===== config.mk =====
export PLATFORM = ihp-sg13g2
export DESIGN_NAME = sync_capture_fifo
export DESIGN_NICKNAME = d
export VERILOG_FILES = /design/src/rtl/sync_capture_fifo.sv
export SDC_FILE = /design/constraint.sdc
export NUM_CORES = 1
export LEC_CHECK = 0
export BUFFER_PORTS_ARGS = -buffer_cell sg13g2_buf_4
export CAP_MARGIN = 20
export CORE_ASPECT_RATIO = 0.6
export CORE_MARGIN = 22
export CORE_UTILIZATION = 30
export DETAILED_ROUTE_END_ITERATION = 12
export HOLD_SLACK_MARGIN = 0.03
export PLACE_DENSITY = 0.55
export REMOVE_ABC_BUFFERS = 1
export SYNTH_ARGS = -nofsm -noshare
export SYNTH_HDL_FRONTEND = slang
export SYNTH_SLANG_ARGS = --single-unit

===== constraint.sdc =====
create_clock -name Aclk -period 0.89 [get_ports Aclk]
set_input_delay 0.0445 -clock Aclk [delete_from_list [all_inputs] [get_ports Aclk]]
set_output_delay 0.0445 -clock Aclk [all_outputs]
set_load 0.1 [all_outputs]

===== src/rtl/sync_capture_fifo.sv =====
`default_nettype none
// ============================================================================
// Module      : sync_capture_fifo
// Description : Fast-domain capture FIFO released by edges of a slow,
//               asynchronous timing reference. slow_in is synchronised, edge
//               detected (rise / fall / both), and each detected edge pops
//               one buffered sample into a held output word with a one-cycle
//               strobe. Dropped pushes and empty pops raise sticky flags.
// Revision    : 1.0 - initial release
// ----------------------------------------------------------------------------
// Ports:
//   Aclk         in   sole clock, rising edge
//   reset        in   asynchronous active-high reset
//   slow_in      in   asynchronous slow clock / strobe level
//   din          in   sample to buffer (WIDTH)
//   din_valid    in   push din this cycle
//   clr_flags    in   synchronous clear of overflow / underrun
//   dout         out  held output word, changes only on a successful pop
//   dout_strobe  out  one-cycle pulse when dout takes a new value
//   count        out  FIFO occupancy 0..DEPTH
//   full         out  count == DEPTH
//   overflow     out  sticky: a push was dropped
//   underrun     out  sticky: an edge event found the FIFO empty
// ============================================================================
module sync_capture_fifo #(
  parameter int WIDTH       = 4,
  parameter int DEPTH       = 4,
  parameter int SYNC_STAGES = 3,
  parameter int EDGE_MODE   = 0
) (
  input  logic                     Aclk,
  input  logic                     reset,
  input  logic                     slow_in,
  input  logic [WIDTH-1:0]         din,
  input  logic                     din_valid,
  input  logic                     clr_flags,
  output logic [WIDTH-1:0]         dout,
  output logic                     dout_strobe,
  output logic [$clog2(DEPTH):0]   count,
  output logic                     full,
  output logic                     overflow,
  output logic                     underrun
);

  localparam int                 c_ptr_w   = $clog2(DEPTH);
  localparam int                 c_cnt_w   = c_ptr_w + 1;
  localparam logic [c_cnt_w-1:0] c_depth   = c_cnt_w'(DEPTH);
  localparam logic [c_cnt_w-1:0] c_cnt_one = c_cnt_w'(1);
  localparam logic [c_ptr_w-1:0] c_ptr_one = c_ptr_w'(1);

  // Synchroniser chain and edge history
  logic [SYNC_STAGES-1:0] sync_q;
  logic                   prev_q;
  logic                   w_s_last;
  logic                   w_rise;
  logic                   w_fall;
  logic                   w_event;

  // FIFO state
  logic [WIDTH-1:0]   mem_q [DEPTH];
  logic [c_ptr_w-1:0] wptr_q;
  logic [c_ptr_w-1:0] rptr_q;
  logic [c_cnt_w-1:0] count_q;
  logic [c_cnt_w-1:0] count_d;
  logic               w_full;
  logic               w_empty;
  logic               w_push;
  logic               w_pop;

  // Output and flag registers
  logic [WIDTH-1:0] dout_q;
  logic             strobe_q;
  logic             overflow_q;
  logic             overflow_d;
  logic             underrun_q;
  logic             underrun_d;

  assign w_s_last = sync_q[SYNC_STAGES-1];
  assign w_rise   = w_s_last & ~prev_q;
  assign w_fall   = ~w_s_last & prev_q;

  always_comb begin
    w_event = 1'b0;
    case (EDGE_MODE)
      0:       w_event = w_rise;
      1:       w_event = w_fall;
      default: w_event = w_rise | w_fall;
    endcase
  end

  assign w_full  = (count_q == c_depth);
  assign w_empty = (count_q == '0);
  assign w_pop   = w_event & ~w_empty;
  // A pop in the same cycle frees the slot a full FIFO would otherwise lack.
  assign w_push  = din_valid & (~w_full | w_pop);

  always_comb begin
    count_d = count_q;
    case ({w_push, w_pop})
      2'b10:   count_d = count_q + c_cnt_one;
      2'b01:   count_d = count_q - c_cnt_one;
      default: count_d = count_q;
    endcase
  end

  // Set conditions take priority over clr_flags.
  assign overflow_d = (din_valid & w_full & ~w_pop) | (overflow_q & ~clr_flags);
  assign underrun_d = (w_event & w_empty) | (underrun_q & ~clr_flags);

  always_ff @(posedge Aclk or posedge reset) begin
    if (reset) begin
      sync_q     <= '0;
      prev_q     <= 1'b0;
      wptr_q     <= '0;
      rptr_q     <= '0;
      count_q    <= '0;
      dout_q     <= '0;
      strobe_q   <= 1'b0;
      overflow_q <= 1'b0;
      underrun_q <= 1'b0;
    end else begin
      sync_q     <= {sync_q[SYNC_STAGES-2:0], slow_in};
      prev_q     <= w_s_last;
      count_q    <= count_d;
      strobe_q   <= w_pop;
      overflow_q <= overflow_d;
      underrun_q <= underrun_d;
      if (w_push) begin
        wptr_q <= wptr_q + c_ptr_one;
      end
      if (w_pop) begin
        // Reads the pre-edge head, so a same-cycle write to that slot is safe.
        dout_q <= mem_q[rptr_q];
        rptr_q <= rptr_q + c_ptr_one;
      end
    end
  end

  // Storage needs no reset; occupancy is tracked by count_q alone.
  always_ff @(posedge Aclk) begin
    if (w_push) begin
      mem_q[wptr_q] <= din;
    end
  end

  assign dout        = dout_q;
  assign dout_strobe = strobe_q;
  assign count       = count_q;
  assign full        = w_full;
  assign overflow    = overflow_q;
  assign underrun    = underrun_q;

endmodule
`default_nettype wire


==> results of run 1 <==
==> path summary, 6_finish.rpt <==
| check | start | to | slack (ps) | depth (start not counted) |
|---|---|---|---|---|
| worst max-delay path | prev_q | count[1] | -50 | 5 |
| worst min-delay path | reset | wptr_q[1] | 70 | 2 |
| worst max register to register | prev_q | count[1] | -50 | 5 |
| worst min register to register | sync_q[1] | sync_q[2] | 200 | 0 |
| max in group asynchronous | reset | dout[0] | 510 | 3 |
| min in group Aclk | din_valid | overflow | 140 | 4 |
==> cell usage after synthesis <==
master and count:
sg13g2_and3_1 1, sg13g2_nor2_2 1, sg13g2_nand2_1 3, sg13g2_nand3_1 4, sg13g2_xor2_1 1, sg13g2_a21o_1 1
sg13g2_o21ai_1 4, sg13g2_mux4_1 4, sg13g2_nand4_1 3, sg13g2_or3_2 1, sg13g2_mux2_1 20, sg13g2_nor2b_1 2
sg13g2_xnor2_1 5, sg13g2_a21oi_1 1, sg13g2_tiehi 1, sg13g2_or2_1 1, sg13g2_a22oi_1 1, sg13g2_and4_1 1
sg13g2_dfrbpq_1 34, sg13g2_inv_1 6, sg13g2_nand2b_2 1, sg13g2_buf_1 2, sg13g2_nor2_1 1, sg13g2_nor4_1 1
sg13g2_and2_1 2, sg13g2_buf_2 1, sg13g2_nor3_1 4
==> worst reg2reg max path, delay by kind of cell (launching register included) <==
family	cells	stage delay, ps
compound gates	2	260
buf+inv	1	100
flops	1	180
simple gates	2	290
==> sequential cells by signal, indices dropped and copies added, names as in the netlist <==
register / cells
sync_q: 3
count: 3
dout: 4
dout_strobe: 1
prev_q: 1
rptr_q: 2
wptr_q: 2
overflow: 1
underrun: 1
mem_q: 16
==> metrics by stage <==
step | setup slack, ps | util (%) | power (uW) | hold WS [ps] | std cells
CTS | -43.4 | 40.8 | 6200 | 64.2 | 179
detailed placement | -48.2 | 36.9 | 5340 | 137 | 155
global route | -91.7 | 41.0 | 6460 | 74.2 | 181
floorplan | -1150 | - | 4670 | 76.7 | 119
finish | -45.4 | 41.0 | 6170 | 74.3 | 181
global placement | -12.9 | 36.9 | 5310 | 137 | 155
==> power groups by stage <==
stage / Combinational, uW / Sequential (uW) / Clock (uW)
2_1_floorplan: 870 / 3800 / 0
3_3_place_gp: 2090 / 3220 / 0
3_5_place_dp: 2110 / 3230 / 0
4_1_cts: 2200 / 3220 / 787
5_1_grt: 2340 / 3260 / 853
6_report: 2200 / 3210 / 758
==> area by class of cell <==
cell class	count	area, sq um	area share (%)
timing repair buffer	47	646	18.1
inverter	6	36.3	1.02
sequential	34	1670	46.6
tie	16	116	3.25
clock inverter	6	32.7	0.914
clock buffer	9	131	3.65
multi-input combinational	63	945	26.4
==> per-layer routing <==
layer	up-vias	part of all wire, %	track usage, %
Metal4	0	0.15	0
Metal3	2	48	6.11
Metal2	432	52	8.45
Metal1	545	-	-
Metal5	-	0	0
==> cell families after synthesis <==
family	Yosys count	synth area share, %
compound gates	7	2.59
xor+xnor	6	3.28
buf+inv	9	2.12
flops	34	62.7
mux	24	19.4
other cells	1	0.273
simple gates	26	9.69
==> repair_timing <==
action | CTS | global route
pin swaps | 3 | 3
endpoints found under the hold margin | 19 | 0
hold buffers | 7 | 0
gates resized for setup | 7 | 3
setup endpoints to repair | 20 | 29
setup buffers | 2 | 3
==> flow_summary.json, run 1 <==
{
  "crit_path_max_fanout": 5,
  "status": "finished, violations left",
  "design.die.area_sq_um": 19400,
  "detailed_place_hpwl_mm": 3.37,
  "yosysSeqAreaShare_pct": 62.7,
  "ys_ff_latch": 34,
  "detail_route.wl_per_cell_um": 25.1,
  "min_path_type": "in -> async",
  "finalWeightedCongestion": 0.472,
  "grt_pass1_wl_mm": 7.34,
  "pwr_density_cell_nw_per_um2": 1730,
  "routed-wl-metal4_um": 7,
  "layout.cells.most_common_list": "sg13g2_dfrbpq_1 (33), sg13g2_buf_4 (27), sg13g2_mux2_1 (20)",
  "timing.final.ws_setup_ps": -45.4,
  "synthDistinctLibCells": 27,
  "unrepaired_setup_endpoints_after_global_routing": "yes",
  "cts_buffer_count": 9,
  "post-route-min-period_ps": 935,
  "cts_tree": "built",
  "number_of_h_tree_levels": 3,
  "layout_commonest_cell": "sg13g2_dfrbpq_1",
  "grt_util_all_layers_pct": 3.58,
  "cp_cell_sequence": "nand2b_2 -> buf_2 -> or3_2 -> o21ai_1 -> a21o_1",
  "final_max_slew_viol_count": 0,
  "tapcell_count": 0,
  "crit_buf_inv": 1,
  "startpoint_type": "register",
  "detailedRoute.firstIterationViolations": 56,
  "violations": "setup timing",
  "detailroute.via_count": 979,
  "netlist_area_sq_um": 2660,
  "cts-root-to-sink-buffers": 2,
  "vdd_ir_drop_max_mv": 18.5,
  "routed-wl-metal3_mm": 2.19,
  "synthTopCellsByArea": "sg13g2_dfrbpq_1 (63%), sg13g2_mux2_1 (14%), sg13g2_mux4_1 (5.7%), sg13g2_xnor2_1 (2.7%), sg13g2_nand3_1 (1.4%)",
  "cellInternalPower_uw": 4390,
  "power.leakage_uw": 0.344,
  "height_of_the_chip_um": 117,
  "layout.cell_area.non_filler_sq_um": 3570,
  "slowest_stage": "sg13g2_dfrbpq_1",
  "timing_worst_slew_pin_value_ps": 233,
  "drive_gt1_share_pct": 27.1,
  "relSlewSlack_pct": 90.7,
  "totalNegativeSetupSlack_ps": -437,
  "overflow": 0,
  "clkSlewWorstSetupHoldPaths_ps": 40,
  "die_width_um": 166,
  "swShare_pct": 28.8,
  "netlist.top_cell.by_area": "sg13g2_dfrbpq_1",
  "fmax_mhz": 1070,
  "cpLargestDelayFamily": "simple AND/OR/NAND/NOR gates",
  "clock-sinks": 34,
  "detailed_place.area_sq_um": 3220,
  "initial_utilization_pct": 30.5,
  "power.sequential.fraction_pct": 52.0,
  "setup.worst_path.class": "reg -> reg",
  "layout_worst_path_cycle_share_pct": 105,
  "power.clock.fraction_pct": 12.3,
  "first_global_vias": 1099,
  "final.setup_skew_ps": 7.36,
  "worst_ep_arrival_time_ps": 1050,
  "wirelength_mm": 4.54,
  "yosysTopAreaCellShare_pct": 62.7,
  "fanout_violations": 0,
  "core.rowCount": 19,
  "yosys_warnings": 1,
  "count_of_input_and_output_buffers": 19,
  "cts_root_buf": "sg13g2_buf_4",
  "count_of_max_cap_constraint_violations": 0,
  "num-nets-final": 186,
  "combPwrFrac_pct": 35.7,
  "antenna_found_initial": 0,
  "area.growth.synth_to_final_pct": 34.5,
  "num_antenna_cells": 0,
  "critPathMaxStageDelay_ps": 180,
  "data_required_time_of_the_worst_path_ps": 1000,
  "syn-mean-instance-area_sq_um": 24.8,
  "fillers": 544,
  "final-setup-viol-count": 17,
  "finalHoldViolations": 0,
  "grt_start_max_net_pins": 9,
  "ioPinCount": 20,
  "critPathCaptureType": "register",
  "detail-route-antenna-nets": 0,
  "route.layer.metal2.wl_mm": 2.34,
  "clk_latency_ps": 230,
  "drt_first_pass_iters": 4,
  "vias_per_cell": 5.41,
  "detail_route.drc_violations": 0,
  "coreArea_sq_um": 8720,
  "synthCells": 107,
  "power.net_switching_uw": 1780
}
(Power assumes the default switching activity.)
==> run 2: changes to the inputs <==
Settings changed: ABC_CLOCK_PERIOD_IN_PS set to 1000, PLACE_DENSITY 0.55 to 0.53.
Clock period 0.89 ns to 1 ns, I/O delays scaled along.
==> flow_summary.json, run 2 (synthesized netlist as in run 1, its figures left out) <==
{
  "status": "finished, final reports clean",
  "swShare_pct": 28.8,
  "area.growth.synth_to_final_pct": 30.8,
  "largest_register_ffs": 16,
  "detail-route-antenna-nets": 0,
  "die_width_um": 166,
  "detail_route.drc_violations": 0,
  "cts_buffer_count": 9,
  "cpLargestDelayFamily": "simple AND/OR/NAND/NOR gates",
  "design.die.area_sq_um": 19400,
  "overflow": 0,
  "slowest_stage": "sg13g2_and4_2",
  "vdd_ir_drop_max_mv": 11.3,
  "top_layer": "Metal4",
  "fanout_violations": 0,
  "crit_buf_inv": 1,
  "detail_route.wl_per_cell_um": 24.2,
  "critPathMaxStageDelay_ps": 240,
  "post-route-min-period_ps": 968,
  "vias_per_cell": 5.50,
  "data_required_time_of_the_worst_path_ps": 1100,
  "finalWeightedCongestion": 0.463,
  "reg2reg_setup_slack_ps": 30,
  "combPwrFrac_pct": 33.7,
  "cp_cell_sequence": "nand2b_2 -> nand3_1 -> buf_1 -> and4_2 -> mux2_1",
  "layout_commonest_cell": "sg13g2_dfrbpq_1",
  "count_of_max_cap_constraint_violations": 0,
  "largest_register": "mem_q",
  "final-setup-viol-count": 0,
  "grt_util_all_layers_pct": 3.35,
  "clk_latency_ps": 220,
  "routed-wl-metal4_um": 97,
  "layout_worst_path_cycle_share_pct": 96.8,
  "critPathCaptureType": "register",
  "timing.final.ws_setup_ps": 32.4,
  "count_of_input_and_output_buffers": 19,
  "hold_path_end": "wptr_q[1]",
  "cellInternalPower_uw": 3810,
  "routed-wl-metal3_mm": 2.00,
  "layout.cells.most_common_list": "sg13g2_dfrbpq_1 (34), sg13g2_buf_4 (27), sg13g2_mux2_1 (20)",
  "tapcell_count": 0,
  "ioPinCount": 20,
  "worst_ep_arrival_time_ps": 1070,
  "num_antenna_cells": 0,
  "hold_ws_ps": 51.4,
  "pwr_density_cell_nw_per_um2": 1540,
  "wirelength_mm": 4.33,
  "height_of_the_chip_um": 117,
  "cts_tree": "built",
  "power.leakage_uw": 0.348,
  "finalHoldViolations": 0,
  "cts-root-to-sink-buffers": 2,
  "crit_path_max_fanout": 4,
  "num-nets-final": 184,
  "power.clock.fraction_pct": 12.4,
  "detailedRoute.firstIterationViolations": 38,
  "antenna_found_initial": 0,
  "cts_root_buf": "sg13g2_buf_4",
  "coreArea_sq_um": 8720,
  "unrepaired_setup_endpoints_after_global_routing": "yes",
  "fmax_mhz": 1030,
  "relSlewSlack_pct": 89.1,
  "grt_start_max_net_pins": 9,
  "drive_gt1_share_pct": 24.0,
  "grt_pass1_wl_mm": 6.95,
  "power.net_switching_uw": 1540,
  "drt_first_pass_iters": 4,
  "setup.worst_path.class": "reg -> reg",
  "critical_path.reg2reg.endpoint": "mem_q[3][3]",
  "clkSlewWorstSetupHoldPaths_ps": 40,
  "final.setup_skew_ps": 2.66,
  "detailed_place_hpwl_mm": 3.25,
  "r2r_start": "prev_q",
  "detailroute.via_count": 985,
  "ff2ff_path_depth": 5,
  "number_of_h_tree_levels": 3,
  "timing.hold.worst.start": "din_valid",
  "min_path_type": "in -> reg",
  "clock-sinks": 34,
  "power.sequential.fraction_pct": 53.9,
  "first_global_vias": 1071,
  "startpoint_type": "register",
  "timing_worst_slew_pin_value_ps": 274,
  "whs_path_depth": 3,
  "final_max_slew_viol_count": 0,
  "initial_utilization_pct": 30.5,
  "detailedPlace.worstSlack_ps": -106,
  "route.layer.metal2.wl_mm": 2.23,
  "finalPower_uw": 5350,
  "core.rowCount": 19
}
-- run 2: cell types whose count changed in the layout (fill, tap and decap cells not counted), sizes merged --
cell	previous run	this run
dlygate4sd3	7	6
buf	49	48
-- run 2: what timing repair did --
| action | 4_1_cts | 5_1_grt |
|---|---|---|
| gates resized for setup | 3 | 5 |
| endpoints found under the setup margin | 17 | 16 |
| setup buffers | 8 | 1 |
| hold endpoints to repair | 13 | 0 |
| pin swaps | 5 | 1 |
| hold buffers | 6 | 0 |
-- run 2: how the worst max path moves through the flow --
| stage | cells after the start | from | end | slack [ps] |
|---|---|---|---|---|
| after floorplan | 4 | count[2] | overflow | -1040 |
| after global placement | 4 | prev_q | mem_q[0][1] | -60 |
| after detailed placement | 4 | prev_q | mem_q[0][2] | -110 |
| after CTS | 6 | prev_q | count[2] | 1 |
| after global routing | 6 | prev_q | mem_q[2][0] | -50 |
| final | 5 | prev_q | mem_q[3][3] | 30 |
-- run 2: per-layer routing --
metal	up-vias	global-route usage, %
Metal5	-	0
Metal4	0	0
Metal3	12	5.68
Metal2	433	7.94
Metal1	540	-
-- run 2: cell type report --
class | instances | area [sq um]
clock inverters | 6 | 32.7
inverters | 6 | 34.5
tie cells | 16 | 116
flip-flops and latches | 34 | 1670
multi-input cells | 63 | 938
fillers | 538 | 5250
repair buffers | 45 | 559
clock buffers | 9 | 131
-- run 2: per-stage QoR --
step / setup TNS, ps / cell area, sq um / instances / utilization [%]
2_1_floorplan: -7370 / 2740 / 119 / -
3_3_place_gp: -313 / 3120 / 150 / 35.8
3_5_place_dp: -867 / 3120 / 150 / 35.8
4_1_cts: 0 / 3470 / 179 / 39.8
5_1_grt: -427 / 3480 / 179 / 39.9
6_report: 0 / 3480 / 179 / 39.9
-- run 2: power by group through the flow --
stage	combinational, uW	sequential, uW	clock [uW]
2_1_floorplan	774	3380	0
3_3_place_gp	1710	2910	0
3_5_place_dp	1730	2920	0
4_1_cts	1810	2900	690
5_1_grt	1920	2940	740
6_report	1810	2880	665
-- run 2: worst register-to-register path, stage by stage, from the launching register on --
cell             delay (ps)
sg13g2_dfrbpq_1         180
sg13g2_nand2b_2         100
sg13g2_nand3_1           60
sg13g2_buf_1             80
sg13g2_and4_2           240
sg13g2_mux2_1           190
==> run 3: changes to the inputs <==
==> constraint.sdc (replaced) <==
create_clock -name Aclk -period 1 [get_ports Aclk]
set_input_delay 0.1 -clock Aclk [delete_from_list [all_inputs] [get_ports Aclk]]
set_output_delay 0.1 -clock Aclk [all_outputs]
set_load 0.1 [all_outputs]
==> flow_summary.json, run 3 (synthesized netlist as in run 1, its figures left out) <==
{
  "setup.worst_path.class": "reg -> reg",
  "fmax_mhz": 1050,
  "layout_commonest_cell": "sg13g2_dfrbpq_1",
  "worst_ep_arrival_time_ps": 1050,
  "die_width_um": 166,
  "largest_register_ffs": 16,
  "fanout_violations": 0,
  "setup.worst_path.start": "prev_q",
  "relSlewSlack_pct": 89.6,
  "coreArea_sq_um": 8720,
  "number_of_h_tree_levels": 3,
  "final-setup-viol-count": 0,
  "grt_util_all_layers_pct": 3.12,
  "layout.cells.most_common_list": "sg13g2_dfrbpq_1 (33), sg13g2_buf_4 (28), sg13g2_mux2_1 (20)",
  "initial_utilization_pct": 30.5,
  "data_required_time_of_the_worst_path_ps": 1090,
  "layout.cells.non_filler": 178,
  "core.rowCount": 19,
  "overflow": 0,
  "timing_worst_slew_pin_value_ps": 262,
  "vias_per_cell": 5.40,
  "layout.cell_area.non_filler_sq_um": 3440,
  "final_core_util_pct": 39.4,
  "unrepaired_setup_endpoints_after_global_routing": "yes",
  "detailed_place.area_sq_um": 3130,
  "timing.hold.worst.start": "din[3]",
  "placed_instances": 150,
  "cts_tree": "built",
  "final.setup_skew_ps": 3.96,
  "routed-wl-metal4_um": 43,
  "cts_root_buf": "sg13g2_buf_4",
  "startpoint_type": "register",
  "ff2ff_path_depth": 7,
  "detail_route.wl_per_cell_um": 23.9,
  "detail-route-antenna-nets": 0,
  "drt_first_pass_iters": 4,
  "detailroute.via_count": 961,
  "cts-root-to-sink-buffers": 2,
  "detailedRoute.firstIterationViolations": 40,
  "power.leakage_uw": 0.353,
  "min_path_type": "in -> reg",
  "detail_route.drc_violations": 0,
  "route.layer.metal2.wl_mm": 2.14,
  "vdd_ir_drop_max_mv": 17.1,
  "crit_path_max_fanout": 3,
  "grt_pass1_wl_mm": 6.52,
  "cts_buffer_count": 9,
  "critical_path.reg2reg.endpoint": "wptr_q[1]",
  "pwr_density_cell_nw_per_um2": 1560,
  "reg2reg_setup_slack_ps": 50,
  "count_of_max_cap_constraint_violations": 0,
  "antenna_found_initial": 0,
  "routed-wl-metal3_mm": 2.07,
  "post-route-min-period_ps": 954,
  "clock-sinks": 34,
  "design.die.area_sq_um": 19400,
  "wirelength_mm": 4.26,
  "drive_gt1_share_pct": 24.2,
  "status": "finished, final reports clean",
  "final_max_slew_viol_count": 0,
  "largest_register": "mem_q",
  "num-nets-final": 183,
  "finalHoldViolations": 0,
  "clkSlewWorstSetupHoldPaths_ps": 40,
  "clk_latency_ps": 220,
  "finalWeightedCongestion": 0.463,
  "tapcell_count": 0,
  "setup_crit_end": "wptr_q[1]",
  "critPathCaptureType": "register",
  "detailed_place_hpwl_mm": 3.19,
  "area.growth.synth_to_final_pct": 29.4,
  "num_antenna_cells": 0,
  "layout_worst_path_cycle_share_pct": 95.4,
  "height_of_the_chip_um": 117,
  "grt_start_max_net_pins": 9,
  "first_global_vias": 1044,
  "ioPinCount": 20,
  "top_layer": "Metal4",
  "count_of_input_and_output_buffers": 19,
  "r2r_start": "prev_q"
}
==> run 3: cell types whose count changed in the layout (fill, tap and decap cells not counted) <==
cell / before / now
sg13g2_buf_1: 11 / 15
sg13g2_buf_2: 8 / 6
sg13g2_buf_4: 27 / 28
sg13g2_dfrbpq_1: 34 / 33
sg13g2_dfrbpq_2: 0 / 1
sg13g2_dlygate4sd3_1: 6 / 2
==> run 3: critical path: stages, from the launching register on <==
cell	delay [ps]
sg13g2_dfrbpq_1	180
sg13g2_nand2b_2	100
sg13g2_nand3_1	60
sg13g2_buf_2	90
sg13g2_buf_1	70
sg13g2_buf_1	80
sg13g2_nand3_1	130
sg13g2_xnor2_1	130
==> run 3: timing repair <==
| action | CTS | global route |
|---|---|---|
| gates cloned | 0 | 0 |
| resized for setup | 4 | 4 |
| setup buffers | 7 | 4 |
| endpoints found under the setup margin | 17 | 11 |
| hold buffers | 1 | 1 |
| pin swaps | 4 | 2 |
| endpoints found under the hold margin | 1 | 1 |
==> run 3: per-stage QoR <==
step	worst slack (ps)	setup TNS, ps	total power (uW)	hold slack (ps)
final	45.9	0	5350	85.4
after global routing	-16.4	-60.8	5590	61.9
after CTS	7.94	0	5380	31.8
after detailed placement	-114	-998	4640	184
after global placement	-64.7	-313	4630	184
after floorplan	-1040	-7420	4160	132
==> run 3: worst min path at each step <==
stage / end / slack, ps / cells after the start
finish: mem_q[3][3] / 90 / 2
floorplan: sync_q[0] / 130 / 0
CTS: overflow / 30 / 2
global placement: sync_q[1] / 180 / 0
detailed placement: sync_q[2] / 180 / 0
global route: mem_q[3][3] / 60 / 2
==> run 3: area by class of cell <==
cell class / instances / area [sq um]
fill: 529 / 5280
sequential: 34 / 1670
inverter: 6 / 34.5
multi-input combinational: 63 / 938
clock inverter: 6 / 32.7
timing repair buffer: 44 / 519
clock buffer: 9 / 131
tie: 16 / 116
==> run 3: power by group <==
group	switching, uW	internal, uW
sequential	265	2620
clock	319	347
combinational	950	846
total	1530	3810
==> run 3: per-layer routing <==
| layer | up-vias | track usage (%) |
|---|---|---|
| Metal2 | 422 | 6.87 |
| Metal4 | 0 | 0 |
| Metal3 | 6 | 5.72 |
| Metal5 | - | 0 |
| Metal1 | 533 | - |
